## src/rtl/mmu_tlb_if.sv

```systemverilog
// TLB port bundle between the MMU (master) and the translation cache (slave).
interface mmu_tlb_if #(
  parameter int VPN_W = 27,
  parameter int PPN_W = 44
);
  logic [VPN_W-1:0] tlb_addr;
  logic [PPN_W-1:0] tlb_rdata;
  logic             tlb_hit;
  logic [PPN_W-1:0] tlb_wdata;
  logic             tlb_update;
  logic             flush;
  logic             lookup_valid;
  logic [31:0]      hit_cnt;
  logic [31:0]      miss_cnt;

  modport master (
    output tlb_addr, tlb_wdata, tlb_update, flush, lookup_valid,
    input  tlb_rdata, tlb_hit, hit_cnt, miss_cnt
  );

  modport slave (
    input  tlb_addr, tlb_wdata, tlb_update, flush, lookup_valid,
    output tlb_rdata, tlb_hit, hit_cnt, miss_cnt
  );
endinterface

```

## src/rtl/mmu_tlb.sv

```systemverilog
// Fully-associative TLB with zero-latency lookup, round-robin refill and global flush.
// Optional hit/miss performance counters are built when TLB_PERF_EN is defined.
module mmu_tlb #(
  parameter int ENTRIES = 8,
  parameter int VPN_W   = 27,
  parameter int PPN_W   = 44
) (
  input  logic     clk,
  input  logic     rst_n,
  mmu_tlb_if.slave tlb
);
  localparam int IDX_W = $clog2(ENTRIES);

  logic [ENTRIES-1:0] r_valid;
  logic [VPN_W-1:0]   r_tag  [ENTRIES];
  logic [PPN_W-1:0]   r_data [ENTRIES];
  logic [IDX_W-1:0]   r_vptr;

  logic [ENTRIES-1:0] w_match;
  logic               w_any_match;
  logic               w_any_inval;
  logic [IDX_W-1:0]   w_match_idx;
  logic [IDX_W-1:0]   w_inval_idx;
  logic [IDX_W-1:0]   w_wr_idx;
  logic [PPN_W-1:0]   w_rdata;
  logic               w_wr;

  always_comb begin
    w_match     = '0;
    w_rdata     = '0;
    w_match_idx = '0;
    for (int i = 0; i < ENTRIES; i++) begin
      w_match[i] = r_valid[i] && (r_tag[i] == tlb.tlb_addr);
      if (w_match[i]) begin
        w_rdata     = w_rdata | r_data[i];
        w_match_idx = IDX_W'(i);
      end
    end
  end

  // Descending scan so the lowest-index free slot wins.
  always_comb begin
    w_inval_idx = '0;
    for (int i = ENTRIES - 1; i >= 0; i--) begin
      if (!r_valid[i]) w_inval_idx = IDX_W'(i);
    end
  end

  assign w_any_match = |w_match;
  assign w_any_inval = ~&r_valid;
  assign w_wr        = tlb.tlb_update && !tlb.flush;
  assign w_wr_idx    = w_any_match ? w_match_idx :
                       w_any_inval ? w_inval_idx : r_vptr;

  assign tlb.tlb_hit   = w_any_match && !tlb.flush;
  assign tlb.tlb_rdata = tlb.flush ? '0 : w_rdata;

  always_ff @(posedge clk or negedge rst_n) begin
    if (!rst_n) begin
      r_valid <= '0;
      r_vptr  <= '0;
    end else if (tlb.flush) begin
      r_valid <= '0;
      r_vptr  <= '0;
    end else if (w_wr) begin
      r_valid[w_wr_idx] <= 1'b1;
      if (!w_any_match && !w_any_inval) r_vptr <= r_vptr + IDX_W'(1);
    end
  end

  always_ff @(posedge clk) begin
    if (w_wr) begin
      r_tag[w_wr_idx]  <= tlb.tlb_addr;
      r_data[w_wr_idx] <= tlb.tlb_wdata;
    end
  end

`ifdef TLB_PERF_EN
  logic [31:0] r_hit_cnt;
  logic [31:0] r_miss_cnt;

  // Counters survive flush; only reset clears them.
  always_ff @(posedge clk or negedge rst_n) begin
    if (!rst_n) begin
      r_hit_cnt  <= '0;
      r_miss_cnt <= '0;
    end else if (tlb.lookup_valid && !tlb.flush) begin
      if (w_any_match) begin
        if (r_hit_cnt != 32'hFFFF_FFFF) r_hit_cnt <= r_hit_cnt + 32'd1;
      end else begin
        if (r_miss_cnt != 32'hFFFF_FFFF) r_miss_cnt <= r_miss_cnt + 32'd1;
      end
    end
  end

  assign tlb.hit_cnt  = r_hit_cnt;
  assign tlb.miss_cnt = r_miss_cnt;
`else
  logic w_unused_lookup;
  assign w_unused_lookup = tlb.lookup_valid;
  assign tlb.hit_cnt     = 32'h0;
  assign tlb.miss_cnt    = 32'h0;
`endif
endmodule
```

## src/flat_wrapper.sv

```systemverilog
// flat-port wrapper written by rule: the top's interface ports become plain ports
module mmu_tlb_flat 
#(
  parameter int ENTRIES = 8,
  parameter int VPN_W   = 27,
  parameter int PPN_W   = 44
)
  (clk, rst_n, tlb_tlb_addr, tlb_tlb_wdata, tlb_tlb_update, tlb_flush, tlb_lookup_valid, tlb_tlb_rdata, tlb_tlb_hit, tlb_hit_cnt, tlb_miss_cnt);
  mmu_tlb_if #(.VPN_W(VPN_W), .PPN_W(PPN_W)) tlb_i ();
  input  logic clk;
  input  logic rst_n;
  input wire logic [$bits(tlb_i.tlb_addr)-1:0] tlb_tlb_addr;
  input wire logic [$bits(tlb_i.tlb_wdata)-1:0] tlb_tlb_wdata;
  input wire logic [$bits(tlb_i.tlb_update)-1:0] tlb_tlb_update;
  input wire logic [$bits(tlb_i.flush)-1:0] tlb_flush;
  input wire logic [$bits(tlb_i.lookup_valid)-1:0] tlb_lookup_valid;
  output wire logic [$bits(tlb_i.tlb_rdata)-1:0] tlb_tlb_rdata;
  output wire logic [$bits(tlb_i.tlb_hit)-1:0] tlb_tlb_hit;
  output wire logic [$bits(tlb_i.hit_cnt)-1:0] tlb_hit_cnt;
  output wire logic [$bits(tlb_i.miss_cnt)-1:0] tlb_miss_cnt;
  assign tlb_i.tlb_addr = tlb_tlb_addr;
  assign tlb_i.tlb_wdata = tlb_tlb_wdata;
  assign tlb_i.tlb_update = tlb_tlb_update;
  assign tlb_i.flush = tlb_flush;
  assign tlb_i.lookup_valid = tlb_lookup_valid;
  assign tlb_tlb_rdata = tlb_i.tlb_rdata;
  assign tlb_tlb_hit = tlb_i.tlb_hit;
  assign tlb_hit_cnt = tlb_i.hit_cnt;
  assign tlb_miss_cnt = tlb_i.miss_cnt;
  mmu_tlb #(.ENTRIES(ENTRIES), .VPN_W(VPN_W), .PPN_W(PPN_W)) u_core (.clk(clk), .rst_n(rst_n), .tlb(tlb_i));
endmodule
```

## config.mk

```make
export PLATFORM = asap7
export DESIGN_NAME = mmu_tlb_flat
export DESIGN_NICKNAME = d
export VERILOG_FILES = /design/src/rtl/mmu_tlb_if.sv /design/src/rtl/mmu_tlb.sv /design/src/flat_wrapper.sv
export SDC_FILE = /design/constraint.sdc
export NUM_CORES = 1
export LEC_CHECK = 0
export ABC_AREA = 1
export CAP_MARGIN = 0
export CORE_ASPECT_RATIO = 0.75
export CORE_MARGIN = 1.2
export CORE_UTILIZATION = 55
export CORNER = BC
export CTS_CLUSTER_DIAMETER = 50
export DETAILED_ROUTE_END_ITERATION = 8
export DONT_BUFFER_PORTS = 1
export GPL_TIMING_DRIVEN = 0
export PLACE_DENSITY = 0.83
export REMOVE_ABC_BUFFERS = 1
export SYNTH_ARGS = -nofsm -noshare
export SYNTH_HDL_FRONTEND = slang
export SYNTH_SLANG_ARGS = --single-unit
```

## constraint.sdc

```tcl
# times in ps, capacitances in fF
create_clock -name clk -period 410 [get_ports clk]
set_input_delay 20.5 -clock clk [delete_from_list [all_inputs] [get_ports clk]]
set_output_delay 20.5 -clock clk [all_outputs]
set_load 1 [all_outputs]
```

==> results.py <==
metrics = {
    "finish": {
        "layout-drive-gt1-share_pct": 26.5,
        "multi_input_area_um2": 375,
        "fillers": 3055,
        "insertedDiodeCount": 0,
        "area_growth_pct": 21.5,
        "instances_no_fill": 5607,
        "regArea_um2": 170,
        "nets": 5396,
    },
    "critical_path": {
        "critPathMaxFanout": 28,
        "cp_cell_sequence": "NOR2x1 -> NOR2x1 -> NAND2x1 -> NOR2x1 -> NAND2x1 -> NOR2x1 -> NAND2x2 -> NAND2x2 -> NOR2x2 -> BUFx6f -> NAND2x2 -> INVx2 -> AOI21x1 -> BUFx6f -> NOR2x2 -> BUFx6f -> BUFx16f -> BUFx16f -> NAND3x1 -> NAND2x1",
        "critPathKind": "reg2reg",
        "crit_required_ps": 486,
        "slowest_delay_ps": 52,
        "cp_slowest_cell": "DFFHQNx1",
        "cp-end-kind": "flip-flop",
        "arrival_ps": 513,
        "crit_path_start_kind": "flip-flop",
        "crit_top_cell": "NOR2x1",
    },
    "place": {
        "portBuffers": 0,
        "gp_congestion": 0.584,
        "place_inst": 4698,
        "dpl.hpwl_um": 9190,
    },
    "grt": {
        "grt_usage_pct": 16.6,
        "grt_max_degree": 61,
        "grt_pass1_vias": 41000,
        "grt_first_pass_wirelength_um": 25500,
        "grt-ovfl-total": 0,
    },
    "clock_network": {
        "cts_buffers": 30,
        "insertion_delay_ps": 88,
        "clockBufferDepth": 3,
        "cts.sinks": 579,
        "cts_tree": "built",
        "path_clk_slew_ps": 17,
        "cts_max_level": 1,
        "clk_root_buffer_cell": "BUFx8",
    },
    "routing": {
        "dr_wl_m4_um": 4980,
        "ant_nets": 0,
        "drc": 0,
        "vias_per_cell": 9.35,
        "wl_per_cell_um": 4.06,
        "drt_first_pass_iters": 7,
        "first_iter_violations": 1364,
        "wl_m3_um": 10100,
        "totalWireLength_um": 22700,
        "wl_m2_um": 5150,
        "dr_total_vias": 52400,
    },
    "power": {
        "p_total_mw": 6.94,
        "leakagePower_nw": 508,
        "power.density_nw_per_um2": 9580,
        "vdd_drop_max_v": 0.00563,
    },
    "job": {
        "drv_cap": 0,
    },
    "timing": {
        "clock_skew_ps": 14.1,
        "timing.fmax_mhz": 2290,
        "drv_slew": 0,
        "rsz0062_at_grt": "yes",
        "finalCritPeriodShare_pct": 107,
        "finalHoldViolCount": 0,
        "finalSetupViolCount": 363,
        "tightestPinTransition_ps": 208,
        "relSlewSlack_pct": 35.1,
        "finalCriticalPeriod_ps": 437,
        "timing.hold.ws_ps": 2.40,
        "layout_setup_ws_ps": -26.7,
    },
    "synth": {
        "syn-cell-area_um2": 596,
        "ys_warn_count": 1,
        "ys_seq_area_share_pct": 28.5,
        "async_flop_share_pct": 1.90,
        "ys.flop_type": "DFFHQNx1",
        "synth_cells": 4738,
        "avgSynthCellArea_um2": 0.126,
        "ys_ff_latch": 579,
        "synth.distinct_cells": 45,
    },
    "floorplanning": {
        "fp-row-count": 105,
        "io_pins": 185,
        "die_area_um2": 1250,
        "initial_core_util_pct": 55.4,
        "die_x_um": 40.4,
        "die_h_um": 30.9,
        "core_area_um2": 1080,
    },
    "outcome": {
        "violations": "negative setup slack",
        "status": "complete, but fails checks",
    },
    "hold_path": {
        "hp-class": "in2reg",
    },
}
## power by group
group	leakage (nW)	internal (mW)	switching, mW
Combinational	401	0.913	1.38
Clock	13.8	0.923	0.858
Sequential	93.2	2.64	0.219
Total	508	4.48	2.46
## path summary, 6_finish.rpt
kind | cells after the start | slack, ps | to | start
worst min register to register | 3 | 42 | u_core.r_data[4][31]$_DFFE_PP_ | u_core.r_data[4][31]$_DFFE_PP_
max in group asynchronous | 7 | 378 | u_core.r_valid[0]$_DFFE_PN0P_ | rst_n
min in group asynchronous | 7 | 10 | u_core.r_vptr[1]$_DFFE_PN0P_ | rst_n
worst max register to register | 20 | -27 | u_core.r_tag[6][16]$_DFFE_PP_ | u_core.r_tag[7][3]$_DFFE_PP_
worst min-delay path | 6 | 2 | u_core.r_data[1][12]$_DFFE_PP_ | tlb_tlb_wdata[12]
worst max-delay path | 20 | -27 | u_core.r_tag[6][16]$_DFFE_PP_ | u_core.r_tag[7][3]$_DFFE_PP_
## state kept, by name, summed over array words and instances, names as in the netlist
register / flops
u_core.r_data: 352
u_core.r_tag: 216
u_core.r_valid: 8
u_core.r_vptr: 3
## Yosys cell counts, types with 66 or more instances
| library cell | instances | share of area [%] |
|---|---|---|
| AND2x2 | 66 | 0.97 |
| AO32x1 | 89 | 1.7 |
| AOI21x1 | 375 | 7.3 |
| AOI221x1 | 88 | 3.0 |
| BUFx2 | 276 | 3.4 |
| BUFx3 | 123 | 1.8 |
| DFFHQNx1 | 568 | 28 |
| INVx1 | 643 | 4.7 |
| NAND2x1 | 549 | 8.1 |
| NAND3x1 | 308 | 8.3 |
| NOR2x1 | 593 | 8.7 |
| NOR3x1 | 303 | 8.2 |
| OAI21x1 | 326 | 6.4 |
## worst max-delay path, delay by kind of cell (launching register included)
| kind | cells | cell delay, ps |
|---|---|---|
| flops | 1 | 51 |
| buf+inv | 6 | 113 |
| simple gates | 13 | 195 |
| compound gates | 1 | 13 |
## final cells by class
| class | instances | area share (%) |
|---|---|---|
| clock buffers | 44 | 1.78 |
| tie cells | 75 | 0.453 |
| repair buffers | 950 | 16.8 |
| flip-flops and latches | 579 | 23.5 |
| clock inverters | 12 | 0.244 |
| well taps | 263 | 1.06 |
| repair inverters | 5 | 0.117 |
| inverters | 654 | 4.22 |
| multi-input cells | 3025 | 51.8 |
## metal layers
layer | track usage (%) | vias up | share of wire, %
M7 | 0.0664 | - | 0.28
M6 | 0.249 | 29 | 1.1
M5 | 5.15 | 238 | 9.6
M4 | 8.82 | 2166 | 22
M3 | 33.1 | 7283 | 45
M2 | 34.2 | 26400 | 23
M1 | - | 16300 | -
## per-stage QoR
| stage | worst slack [ps] | instance area, um2 | util (%) | setup TNS, ps |
|---|---|---|---|---|
| after global routing | -30.2 | 724 | 67.3 | -2588 |
| after CTS | -17.5 | 667 | 62.0 | -348 |
| after detailed placement | -207 | 596 | 55.4 | -81079 |
| after floorplan | -1027 | 557 | - | -577597 |
| after global placement | -1371 | 565 | 52.5 | -756444 |
| final | -26.7 | 724 | 67.3 | -2669 |
## cells by family after synthesis
| group | synth area share (%) |
|---|---|
| buf+inv | 11.9 |
| compound gates | 21.4 |
| other cells | 0.0147 |
| flops | 28.5 |
| xor+xnor | 2.43 |
| simple gates | 35.7 |
## layout by cell type, fill, tap and decap left out, types with 43 or more instances in the layout
master    instances
INVx1           629
NOR2x1          585
DFFHQNx1        553
NAND2x1         536
AOI21x1         375
BUFx2           357
OAI21x1         326
BUFx3           302
NAND3x1         256
NOR3x1          219
BUFx12f         111
BUFx16f          92
AO32x1           89
AOI221x1         88
NOR3x2           86
AND2x2           66
TIELOx1          64
BUFx6f           57
NAND3x2          54
XOR2x2           48
AOI22x1          43
## what timing repair did
item / CTS / global route
hold buffers: 359 / 0
setup buffers: 126 / 277
hold endpoints to repair: 590 / 0
endpoints found under the setup margin: 619 / 569
pin swaps: 117 / 300
gates resized for setup: 205 / 317
gates cloned: 38 / 80
Power figures use the tool's default switching activity.
